[config.mk]
export PLATFORM = asap7
export DESIGN_NAME = fetch_queue
export DESIGN_NICKNAME = d
export VERILOG_FILES = /design/src/rtl/fetch_queue.sv
export SDC_FILE = /design/constraint.sdc
export NUM_CORES = 1
export LEC_CHECK = 0
export BUFFER_PORTS_ARGS = -buffer_cell BUFx2_ASAP7_75t_R
export CAP_MARGIN = 5
export CORE_ASPECT_RATIO = 0.8
export CORE_UTILIZATION = 59
export CORNER = WC
export DETAILED_ROUTE_END_ITERATION = 16
export GPL_TIMING_DRIVEN = 0
export PLACE_DENSITY_LB_ADDON = 0.1
export SLEW_MARGIN = 20
export SYNTH_ARGS = -nofsm -noshare
export SYNTH_HDL_FRONTEND = slang
export SYNTH_SLANG_ARGS = --single-unit
[constraint.sdc]
# times in ps, capacitances in fF
create_clock -name clk -period 880 [get_ports clk]
set_input_delay 176 -clock clk [delete_from_list [all_inputs] [get_ports clk]]
set_output_delay 176 -clock clk [all_outputs]
set_load 5 [all_outputs]
[src/rtl/fetch_queue.sv]
// Fetch-to-decode instruction queue: a small FIFO of {PC, instr} pairs with
// valid/ready handshakes on both sides, a redirect flush, and a PC+4 output.
module fetch_queue #(
  parameter int          DEPTH    = 4,
  parameter int          PTR_W    = 2,
  parameter logic [31:0] RESET_PC = 32'h0000_3000
) (
  input  logic             clk,
  input  logic             reset,
  input  logic             flush,
  input  logic             in_valid,
  output logic             in_ready,
  input  logic [31:0]      in_pc,
  input  logic [31:0]      in_instr,
  output logic             out_valid,
  input  logic             out_ready,
  output logic [31:0]      out_pc,
  output logic [31:0]      out_pc4,
  output logic [31:0]      out_instr,
  output logic [PTR_W:0]   count
);

  localparam logic [PTR_W:0]   DEPTH_C  = DEPTH[PTR_W:0];
  localparam logic [PTR_W-1:0] LAST_PTR = PTR_W'(DEPTH - 1);

  logic [PTR_W-1:0] rd_ptr_reg, rd_ptr_next;
  logic [PTR_W-1:0] wr_ptr_reg, wr_ptr_next;
  logic [PTR_W:0]   count_reg, count_next;
  logic             push, pop;

  logic [31:0] pc_mem    [DEPTH];
  logic [31:0] instr_mem [DEPTH];

  // Handshake flags depend only on registered occupancy, never on the
  // opposite side's ready/valid input.
  assign in_ready  = (count_reg < DEPTH_C);
  assign out_valid = (count_reg != '0);
  assign push      = in_valid && in_ready && !flush;
  assign pop       = out_valid && out_ready && !flush;

  function automatic logic [PTR_W-1:0] ptr_inc(input logic [PTR_W-1:0] p);
    return (p == LAST_PTR) ? '0 : p + 1'b1;
  endfunction

  always_comb begin
    rd_ptr_next = rd_ptr_reg;
    wr_ptr_next = wr_ptr_reg;
    count_next  = count_reg;
    if (flush) begin
      rd_ptr_next = '0;
      wr_ptr_next = '0;
      count_next  = '0;
    end else begin
      if (push) wr_ptr_next = ptr_inc(wr_ptr_reg);
      if (pop)  rd_ptr_next = ptr_inc(rd_ptr_reg);
      if (push && !pop)      count_next = count_reg + 1'b1;
      else if (pop && !push) count_next = count_reg - 1'b1;
    end
  end

  always_ff @(posedge clk) begin
    if (reset) begin
      rd_ptr_reg <= '0;
      wr_ptr_reg <= '0;
      count_reg  <= '0;
    end else begin
      rd_ptr_reg <= rd_ptr_next;
      wr_ptr_reg <= wr_ptr_next;
      count_reg  <= count_next;
    end
  end

  // Storage is deliberately left uncleared; the empty mux hides stale data.
  for (genvar gi = 0; gi < DEPTH; gi++) begin : g_entry
    always_ff @(posedge clk) begin
      if (!reset && push && (wr_ptr_reg == PTR_W'(gi))) begin
        pc_mem[gi]    <= in_pc;
        instr_mem[gi] <= in_instr;
      end
    end
  end

  assign out_pc    = out_valid ? pc_mem[rd_ptr_reg]    : RESET_PC;
  assign out_instr = out_valid ? instr_mem[rd_ptr_reg] : 32'h0000_0000;
  assign out_pc4   = out_pc + 32'd4;
  assign count     = count_reg;

endmodule

# Yosys cells after proc, flatten, opt, wreduce, memory -nomap -nowiden
# Memories as Yosys holds them, arrays and structs flattened. A register that Yosys moved wholly into a read port is not among the register bits.
# Cells that the tools add are included.
[word_totals]
ramBits = 256
reg_bits = 7
elab_cells = 76
mem_count = 2
[op_classes]
eq_ne = 4
reduce_logical = 25
magnitude_cmp = 1
mux = 36
add_sub_neg = 5
[mem_list]
columns = ["memory", "words", "word_bits", "rd", "rd_ports_with_merged_regs", "wr", "line_no", "source"]
rows = [
  ["instr_mem", 4, 32, 1, 1, 1, "32", "logic [31:0] instr_mem [DEPTH];"],
  ["pc_mem", 4, 32, 1, 1, 1, "31", "logic [31:0] pc_mem [DEPTH];"],
]
[ops]
columns = ["op", "n"]
rows = [
  ["32-bit two-way mux", 8],
  ["32-bit OR reduction", 6],
  ["32-bit by 3-bit adder with 32-bit output, second input constant", 1],
  ["2-bit two-way mux", 12],
  ["1-bit two-way mux", 14],
  ["1-bit logical AND", 11],
  ["2-bit == test, second input constant", 3],
  ["3-bit two-way mux", 2],
  ["2-bit by 1-bit adder with 2-bit output, second input constant", 2],
  ["1-bit zero test", 4],
  ["3-bit by 1-bit adder with 3-bit output, second input constant", 1],
  ["3-bit less-than comparator, second input constant", 1],
  ["3-bit nonzero test", 1],
  ["3-bit by 1-bit subtractor with 3-bit output, second input constant", 1],
  ["2-bit by 1-bit == test with 1-bit output, second input constant", 1],
  ["2-bit zero test", 1],
  ["2-bit nonzero test", 1],
  ["2-bit OR reduction", 1],
]

# Depth between registers and ports, before layout
# Gate-level depths: netlist (run 1).
[depth]
word_depth = 11
mapped_depth = 12
mapped_depth_nobuf = 10

# Least setup slack after synthesis (run 1)
# OpenSTA, ideal clock, no wires.
[synth_path]
path_kind = "reg2out"
start = "register count_reg[2], in the netlist count[2]"
end = "output port out_pc4[31]"
arrival_ps = 590.2
slack_ps = 113.8
required_ps = 704.0
path_stages_with_launch = 11
path_cell_list = "DFFHQNx1 -> AND3x1 -> BUFx3 -> INVx2 -> OA21x2 -> BUFx2 -> AND4x1 -> AND4x1 -> BUFx6f -> AND4x1 -> XOR2x1"
[synth_via]
elab_chain_len = 3
[synth_lines]
columns = ["element", "line_no", "source"]
rows = [
  ["start: declaration", "28", "logic [PTR_W:0] count_reg, count_next;"],
  ["start signal: assignment", "69", "count_reg <= count_next;"],
  ["3-bit nonzero test", "37", "assign out_valid = (count_reg != '0);"],
  ["32-bit two-way mux", "83", "assign out_pc = out_valid ? pc_mem[rd_ptr_reg] : RESET_PC;"],
  ["net out_pc[14]", "17", "output logic [31:0] out_pc,"],
  ["32-bit by 3-bit adder with 32-bit output", "85", "assign out_pc4 = out_pc + 32'd4;"],
  ["end: declaration", "18", "output logic [31:0] out_pc4,"],
]
# The timed path passes the listed nets, and every way through them passes these cells.

==> results of run 1 <==
## cell usage after synthesis
cell,instances
AO21x1,276
DFFHQNx1,265
NOR2x1,260
NAND2x1,110
INVx1,108
BUFx2,104
OA211x2,103
OA21x2,46
AND2x2,45
AND3x1,21
OR2x2,20
AO211x2,12
BUFx3,11
OAI21x1,11
AND4x1,10
XNOR2x2,10
XOR2x2,10
AND5x1,8
AOI21x1,8
AOI211x1,5
AOI22x1,3
BUFx6f,3
NAND3x1,3
OR3x1,3
AO32x1,2
INVx2,2
OA22x2,2
AND3x4,1
FAx1,1
INVx3,1
XOR2x1,1
## worst max-delay path, delay by kind of cell (launching register included)
family / cells / cell delay, ps
and+or+nand+nor: 4 / 209
DFF: 1 / 120
buffers and inverters: 3 / 115
AOI/OAI and AO/OA: 2 / 94
xor gates and xnor gates: 1 / 39
## power by group
group | switching, uW | total, uW | leakage, uW | internal [uW]
logic | 107 | 243 | 1.90 | 134
clock network | 101 | 239 | 0.155 | 138
registers | 39.7 | 412 | 0.852 | 371
## cell families (layout without fill, tap and decap cells)
group	Yosys count	count (layout)	synth area share, %
AOI/OAI and AO/OA	468	468	25.8
xor gates and xnor gates	21	21	1.83
adders and majority gates	1	1	0.110
buffers and inverters	229	494	7.50
DFF	265	265	41.7
and+or+nand+nor	481	481	23.1
## metrics by stage
| step | power (uW) | utilization, % | instance area [sq um] | TNS (ps) |
|---|---|---|---|---|
| floorplan | 613 | - | 185 | 0 |
| global placement | 652 | 64.9 | 201 | 0 |
| detailed placement | 655 | 64.9 | 201 | 0 |
| CTS | 890 | 68.9 | 213 | -82.9 |
| global route | 917 | 69.7 | 216 | -272 |
| finish | 894 | 69.7 | 216 | -38.6 |
## path summary, 6_finish.rpt
check                                   from                      end  slack (ps)  cells after the start
hold / removal                     in_pc[19]  pc_mem[1][19]$_DFFE_PP_          77                      2
hold reg to reg   rd_ptr_reg[1]$_SDFFE_PP0P_                 register         104                      2
setup reg to reg       count[1]$_SDFFE_PP0P_    count[2]$_SDFFE_PP0P_         327                     12
setup / recovery                    register              out_pc4[31]         -15                     10
## cell type report
cell class	count	area, sq um	share of cell area (%)
multi-input combinational	971	94.7	43.9
sequential	265	77.3	35.8
timing repair buffer	207	16.3	7.57
buffer	116	10.5	4.84
clock buffer	57	8.38	3.89
inverter	111	5.02	2.32
tap	116	3.38	1.57
clock inverter	3	0.219	0.101
## repair_timing
item | 4_1_cts | 5_1_grt
setup endpoints to repair | 61 | 48
gates cloned | 1 | 0
resized for setup | 65 | 68
hold buffers | 0 | 0
setup buffers | 31 | 6
pin swaps | 14 | 14
## per-layer routing
metal  track usage (%)  wire, microns  share of wire (%)
M2                33.2           1720                 39
M6                   0              0                  0
M4                4.31            587                 13
M7                   0              0                  0
M3                23.9           1910                 44
M5                3.18            152                3.5
==> results.sh, run 1 <==
export IMPL_grt_pass1_wl_mm=6.57
export IMPL_die_area_sq_um=389
export IMPL_drt_total_wl_mm=4.37
export IMPL_syn_inst=1465
export IMPL_worstSetupPathType="reg -> out"
export IMPL_io_buffers=169
export IMPL_drive_above_1_share_pct=37.7
export IMPL_required_ps=704
export IMPL_synth_warnings=1
export IMPL_skew_ps=9.62
export IMPL_cts_sinks=265
export IMPL_avgSynthCellArea_sq_um=0.126
export IMPL_worstPathCellList="BUFx3 > OR2x2 > OA211x2 > AOI211x1 > AND3x2 > AND4x1 > BUFx6f > AND4x2 > XOR2x1 > BUFx3"
export IMPL_grt_util_all_layers_pct=13.1
export IMPL_setup_ws_ps=-14.7
export IMPL_syn_to_final_growth_pct=16.5
export IMPL_worst_slew_pin_transition_ps=113
export IMPL_firstDrtPassIters=4
export IMPL_cp_arrival_ps=719
export IMPL_h_tree_depth=2
export IMPL_num_rows=58
export IMPL_dieWidth_microns=21.8
export IMPL_ir_drop_mv=1.76
export IMPL_violations="setup timing"
export IMPL_synth_area_sq_um=185
export IMPL_status="finished with violations"
export IMPL_p_per_area_mw_per_mm2=4140
export IMPL_die_h_microns=17.8
export IMPL_start_kind="register"
export IMPL_hold_violations=0
export IMPL_place_ws_ps=24.8
export IMPL_synth_top_area_share_pct=41.7
export IMPL_dr_total_vias=13900
export IMPL_end_kind="primary output"
export IMPL_place_congestion=0.567
export IMPL_maxSlewHeadroom_pct=64.7
export IMPL_holdWs_ps=77.3
export IMPL_fin_crit_sh_pct=102
export IMPL_max_freq_mhz=1120
export IMPL_wl_per_cell_microns=2.37
export IMPL_synthTopCellsByArea="DFFHQNx1 42%, AO21x1 13%, NOR2x1 12%"
export IMPL_fp_coreArea_sq_um=310
export IMPL_grt_overflow_total=0
export IMPL_ant_nets=0
export IMPL_grt_max_degree=12
export IMPL_grt_setup_unrepaired="true"
export IMPL_n_fill_cell=1702
export IMPL_start_util_pct=59.9
export IMPL_cpPeakStageDelay_ps=120
export IMPL_post_dp_hpwl_mm=3.07
export IMPL_crit_top_cell="BUFx3"
export IMPL_first_iter_violations=221
export IMPL_cts_root_buf="BUFx4"
export IMPL_seq_area_frac_synth_pct=41.7
export IMPL_nets=1776
export IMPL_slew_viol_final=0
export IMPL_crit_fanout=5
export IMPL_p_leak_uw=2.91
export IMPL_layout_commonest_cell="AO21x1"
export IMPL_layout_common_cells="273 x AO21x1, 268 x BUFx2, 264 x DFFHQNx1"
export IMPL_finalNonFillerCells=1846
export IMPL_hp_class="in -> reg"
export IMPL_synth_largest_area_cell="DFFHQNx1"
export IMPL_max_cap_violations=0
export IMPL_setup_viol=6
export IMPL_cts_tree="done"
export IMPL_clk_latency_ps=137
export IMPL_io_pins=170
export IMPL_finalCriticalPeriod_ps=895
export IMPL_grt_pass1_vias=12500
export IMPL_clk_pin_slew_ps=23
export IMPL_synth_cell_types=31
export IMPL_synth_fp_nets=1535
export IMPL_critPathSlowestCell="DFFHQNx2"
export IMPL_cts_path_max_buffers=3
export IMPL_yosys_register_bits=265
export IMPL_dp_cells=1750
export IMPL_drc=0
export IMPL_viasPerCell=7.55
export IMPL_diodes=0
export IMPL_cts_made_buffers=34
Note: power is estimated with default switching activity, not from simulation.
==> run 2, diff against run 1 <==
CORE_UTILIZATION = 25   (was 59)
==> results.sh, run 2 (synthesis results as in run 1) <==
export IMPL_status="finished with violations"
export IMPL_violations="setup timing"
export IMPL_cts_tree="done"
export IMPL_cts_root_buf="BUFx8"
export IMPL_slew_viol_final=0
export IMPL_cts_made_buffers=18
export IMPL_worst_slew_pin_transition_ps=119
export IMPL_holdPathStages=2
export IMPL_drt_total_wl_mm=5.69
export IMPL_skew_ps=15.5
export IMPL_cts_path_max_buffers=3
export IMPL_fp_coreArea_sq_um=731
export IMPL_die_h_microns=26.3
export IMPL_finalCriticalPeriod_ps=895
export IMPL_grt_util_all_layers_pct=7.80
export IMPL_dr_total_vias=13700
export IMPL_route_m4_wl_microns=344
export IMPL_cpPeakStageDelay_ps=109
export IMPL_end_kind="primary output"
export IMPL_firstDrtPassIters=4
export IMPL_p_per_area_mw_per_mm2=4040
export IMPL_n_fill_cell=3535
export IMPL_m3WireLength_mm=2.47
export IMPL_die_area_sq_um=855
export IMPL_hold_path_end="instr_mem[3][26]$_DFFE_PP_"
export IMPL_min_from="in_instr[26]"
export IMPL_ctsHoldBuffers=0
export IMPL_cts_sinks=265
export IMPL_wl_m2_mm=2.69
export IMPL_start_kind="register"
export IMPL_cp_num_buf_inv=4
export IMPL_clk_pin_slew_ps=23
export IMPL_maxSlewHeadroom_pct=62.8
export IMPL_h_tree_depth=1
export IMPL_nets=1768
export IMPL_cp_arrival_ps=719
export IMPL_fin_crit_sh_pct=102
export IMPL_hp_class="in -> reg"
export IMPL_viasPerCell=7.11
export IMPL_p_leak_uw=2.95
export IMPL_max_freq_mhz=1120
export IMPL_grt_setup_unrepaired="true"
export IMPL_r2r_cells=12
export IMPL_grt_max_degree=21
export IMPL_setup_viol=4
export IMPL_grt_pass1_vias=12500
export IMPL_place_congestion=0.547
export IMPL_crit_fanout=5
export IMPL_io_pins=170
export IMPL_worstPathCellList="BUFx6f > BUFx4f > NAND2x1 > OA211x2 > AO32x1 > AND4x2 > AND4x1 > BUFx6f > AND4x2 > XOR2x1 > BUFx3"
export IMPL_num_rows=89
export IMPL_diodes=0
export IMPL_hold_violations=0
export IMPL_r2r_start="count[0]$_SDFFE_PP0P_"
export IMPL_layout_common_cells="271 x AO21x1, 264 x BUFx2, 263 x DFFHQNx1"
export IMPL_io_buffers=169
export IMPL_grt_overflow_total=0
export IMPL_start_util_pct=25.4
export IMPL_drc=0
export IMPL_critPathSlowestCell="DFFHQNx1"
export IMPL_place_ws_ps=-13.5
export IMPL_clk_latency_ps=130
export IMPL_post_dp_hpwl_mm=4.09
export IMPL_grt_pass1_wl_mm=8.02
export IMPL_dieWidth_microns=32.4
export IMPL_crit_family="simple AND/OR/NAND/NOR gates"
export IMPL_first_iter_violations=213
export IMPL_ant_nets=0
export IMPL_placed_cell_area_sq_um=204
export IMPL_r2r_setup_slack_ps=335
export IMPL_syn_to_final_growth_pct=18.0
export IMPL_drive_above_1_share_pct=37.1
export IMPL_postLayoutCellArea_sq_um=219
export IMPL_wl_per_cell_microns=2.95
export IMPL_final_util_pct=29.9
export IMPL_required_ps=704
export IMPL_setup_ws_ps=-14.8
export IMPL_layout_commonest_cell="AO21x1"
export IMPL_ir_drop_mv=1.81
export IMPL_crit_cells=11
export IMPL_max_cap_violations=0
export IMPL_worstSetupPathType="reg -> out"
export IMPL_r2r_end="count[2]$_SDFFE_PP0P_"
run 2: cell count changes in the layout (fill, tap and decap cells not counted), sizes merged:
cell / delta
BUF: -23
CKINVDC: +1
run 2: metrics by stage:
| step | TNS [ps] | hold WS, ps | power (uW) | instances |
|---|---|---|---|---|
| 4_1_cts | -96.2 | 79.0 | 888 | 1923 |
| 3_5_place_dp | -18.4 | 102 | 660 | 1857 |
| 3_3_place_gp | -26.0 | 103 | 660 | 1857 |
| 2_1_floorplan | 0 | 97.6 | 613 | 1465 |
| 6_report | -19.3 | 85.4 | 884 | 1931 |
| 5_1_grt | -286 | 78.5 | 914 | 1931 |
run 2: worst reg2reg max path, stage by stage (launching register included):
cell and delay [ps]:
DFFHQNx1 81, AND3x1 44, BUFx6f 35, INVx8 27
BUFx3 54, NAND2x1 58, INVx1 23, OR3x1 55
FAx1 34, INVx1 23, NOR2x1 21, XNOR2x2 54
AND2x2 29
run 2: where the power goes:
| part | internal, uW | switching [uW] | leakage [uW] | total [uW] |
|---|---|---|---|---|
| clock | 118 | 106 | 0.141 | 224 |
| combinational | 136 | 110 | 1.95 | 249 |
| sequential | 371 | 39.3 | 0.852 | 412 |
run 2: timing repair:
action / CTS / global route
gates cloned: 2 / 0
gates resized for setup: 115 / 38
endpoints found under the setup margin: 66 / 42
pin swaps: 23 / 19
setup buffers: 34 / 11
run 2: worst max path at each step:
stage / startpoint / endpoint / slack (ps)
after detailed placement: register / out_pc4[28] / -13
after floorplan: count[2]$_SDFFE_PP0P_ / out_pc4[31] / 114
after global routing: register / out_pc4[31] / -39
after global placement: register / out_pc4[28] / -14
after CTS: register / out_pc4[31] / -24
final: register / out_pc4[31] / -15
run 2: layer usage:
metal	vias up	GRT usage [%]	part of all wire, %
M2	7736	20.2	47
M4	138	2.10	6.0
M5	2	1.72	3.4
M3	543	14.2	43
M1	5307	-	-
M6	2	0	0
M7	-	0	0
run 2: cell type report:
| cell class | count | area [sq um] | share of cell area, % |
|---|---|---|---|
| Sequential cell | 265 | 77.3 | 35.4 |
| Tap cell | 223 | 6.50 | 2.97 |
| Timing Repair Buffer | 216 | 17.3 | 7.90 |
| Clock buffer | 26 | 6.31 | 2.89 |
| Inverter | 111 | 5.10 | 2.33 |
| Multi-Input combinational cell | 971 | 94.8 | 43.4 |
| Clock inverter | 4 | 0.627 | 0.287 |
| Buffer | 115 | 10.7 | 4.90 |
==> run 3, diff against run 2 <==
ABC_AREA = 1   (was default)
==> results.sh, run 3 <==
export IMPL_layout_common_cells="334 x AO21x1, 296 x NOR2x1, 270 x BUFx2"
export IMPL_p_leak_uw=2.94
export IMPL_seq_area_frac_synth_pct=38.8
export IMPL_r2r_end="instr_mem[2][6]$_DFFE_PP_"
export IMPL_hold_violations=0
export IMPL_p_per_area_mw_per_mm2=3750
export IMPL_grt_pass1_vias=13300
export IMPL_num_rows=93
export IMPL_synth_common_cells="334 x AO21x1, 298 x NOR2x1, 265 x DFFHQNx1"
export IMPL_synth_main_ff_cell="DFFHQNx1"
export IMPL_synth_top_area_share_pct=38.8
export IMPL_cts_sinks=265
export IMPL_ant_nets=0
export IMPL_cts_root_buf="BUFx8"
export IMPL_layout_commonest_cell="AO21x1"
export IMPL_required_ps=704
export IMPL_finalCriticalPeriod_ps=850
export IMPL_start_util_pct=25.2
export IMPL_post_dp_hpwl_mm=4.30
export IMPL_avgSynthCellArea_sq_um=0.127
export IMPL_r2r_cells=10
export IMPL_dieWidth_microns=33.6
export IMPL_end_kind="primary output"
export IMPL_crit_end="out_pc4[19]"
export IMPL_slew_viol_final=0
export IMPL_crit_fanout=10
export IMPL_clkPwrFrac_pct=30.3
export IMPL_nets=1848
export IMPL_status="complete, no violations"
export IMPL_synth_largest_area_cell="DFFHQNx1"
export IMPL_fin_crit_sh_pct=96.6
export IMPL_dr_total_vias=14500
export IMPL_cts_tree="done"
export IMPL_power_share_switching_pct=29.3
export IMPL_p_int_uw=604
export IMPL_hp_class="in -> reg"
export IMPL_synthArstFlopShare_pct=0
export IMPL_viasPerCell=7.16
export IMPL_r2r_start="count[2]$_SDFFE_PP0P_"
export IMPL_wl_per_cell_microns=2.97
export IMPL_synth_fp_nets=1642
export IMPL_ir_drop_mv=1.20
export IMPL_fp_coreArea_sq_um=792
export IMPL_ctsHoldBuffers=0
export IMPL_grt_overflow_total=0
export IMPL_drive_above_1_share_pct=27.9
export IMPL_first_iter_violations=166
export IMPL_drc=0
export IMPL_clk_pin_slew_ps=23
export IMPL_die_h_microns=27.3
export IMPL_maxSlewHeadroom_pct=63.8
export IMPL_h_tree_depth=1
export IMPL_setup_viol=0
export IMPL_finalNonFillerCells=2022
export IMPL_diodes=0
export IMPL_synth_warnings=1
export IMPL_grt_max_degree=22
export IMPL_max_freq_mhz=1180
export IMPL_p_seq_share_pct=44.6
export IMPL_holdWs_ps=87.4
export IMPL_grt_util_all_layers_pct=7.76
export IMPL_grt_setup_unrepaired="true"
export IMPL_start_kind="register"
export IMPL_synth_area_sq_um=199
export IMPL_drt_total_wl_mm=6.01
export IMPL_synth_cell_types=33
export IMPL_die_area_sq_um=915
export IMPL_yosys_register_bits=265
export IMPL_worst_slew_pin_transition_ps=116
export IMPL_cts_path_max_buffers=3
export IMPL_syn_inst=1572
export IMPL_dp_cells=1974
export IMPL_firstDrtPassIters=3
export IMPL_io_pins=170
export IMPL_switchingPower_uw=251
export IMPL_skew_ps=13.0
export IMPL_worstSetupPathType="reg -> out"
export IMPL_comb_power_share_pct=25.1
export IMPL_syn_to_final_growth_pct=14.8
export IMPL_cts_made_buffers=18
export IMPL_crit_path_start="count[1]$_SDFFE_PP0P_"
export IMPL_io_buffers=169
export IMPL_synthMostInstantiatedCell="AO21x1"
export IMPL_place_congestion=0.545
export IMPL_r2r_setup_slack_ps=313
export IMPL_max_cap_violations=0
export IMPL_grt_pass1_wl_mm=8.50
export IMPL_cp_arrival_ps=674
export IMPL_clk_latency_ps=127
export IMPL_synthTopCellsByArea="DFFHQNx1 39%, AO21x1 15%, NOR2x1 13%"
run 3: worst min path at each step:
stage / startpoint / end / slack [ps] / cells after the start
finish: in_pc[9] / pc_mem[3][9]$_DFFE_PP_ / 87 / 2
global route: in_pc[9] / pc_mem[3][9]$_DFFE_PP_ / 78 / 2
CTS: in_pc[9] / pc_mem[3][9]$_DFFE_PP_ / 80 / 2
detailed placement: pc_mem[0][26]$_DFFE_PP_ / pc_mem[0][26]$_DFFE_PP_ / 97 / 2
global placement: instr_mem[0][5]$_DFFE_PP_ / instr_mem[0][5]$_DFFE_PP_ / 97 / 2
floorplan: pc_mem[0][26]$_DFFE_PP_ / pc_mem[0][26]$_DFFE_PP_ / 94 / 2
run 3: logic make-up after synthesis:
family | share of synthesized area (%)
compound gates | 28.0
simple gates | 25.1
flops | 38.8
buf+inv | 6.75
xor+xnor | 1.29
fa+ha+maj | 0.102
run 3: power groups by stage:
stage | Sequential, uW | Clock (uW) | Combinational, uW
5_1_grt | 385 | 273 | 227
3_3_place_gp | 391 | 0 | 215
6_report | 382 | 260 | 215
3_5_place_dp | 391 | 0 | 215
4_1_cts | 383 | 264 | 217
2_1_floorplan | 389 | 0 | 174
run 3: repair_timing:
item / 4_1_cts / 5_1_grt
endpoints found under the hold margin: 0 / 0
pin swaps: 1 / 11
setup endpoints to repair: 19 / 18
setup buffers: 4 / 14
gates resized for setup: 11 / 14
gates cloned: 0 / 0
run 3: area by class of cell:
cell class	count	area (sq um)
buffer	113	10.9
clock buffer	28	7.89
clock inverter	3	0.554
fill	3727	563
inverter	62	2.86
multi-input combinational	1131	109
sequential	265	77.3
tap	233	6.79
timing repair buffer	187	13.7
run 3: worst max-delay path, stage by stage (launching register included):
cell	delay (ps)
DFFHQNx1	101
NAND3x2	60
BUFx5	68
OAI21x1	47
NAND2x1	45
NOR2x1	39
NAND2x1	34
NOR2x2	36
AND2x2	43
NOR2x2	15
BUFx2	43
run 3: metal layers:
layer  routed length (microns)  share of wire, %  global-route usage (%)  up-vias
M4                         272               4.5                    1.34      156
M7                           0                 0                       0        -
M5                         221               3.7                    1.79        0
M3                        2590                43                    14.1      560
M1                           -                 -                       -     5551
M2                        2920                49                    20.8     8218
M6                           0                 0                       0        0
run 3: through the flow:
step / power, uW / setup WS (ps) / area (sq um) / setup TNS [ps] / util, %
floorplan: 562 / 173 / 199 / 0 / -
global placement: 606 / 82.9 / 218 / 0 / 27.6
detailed placement: 606 / 79.0 / 218 / 0 / 27.6
CTS: 863 / 0.868 / 227 / 0 / 28.7
global route: 884 / -2.05 / 229 / -4.72 / 28.9
finish: 857 / 30.3 / 229 / 0 / 28.9
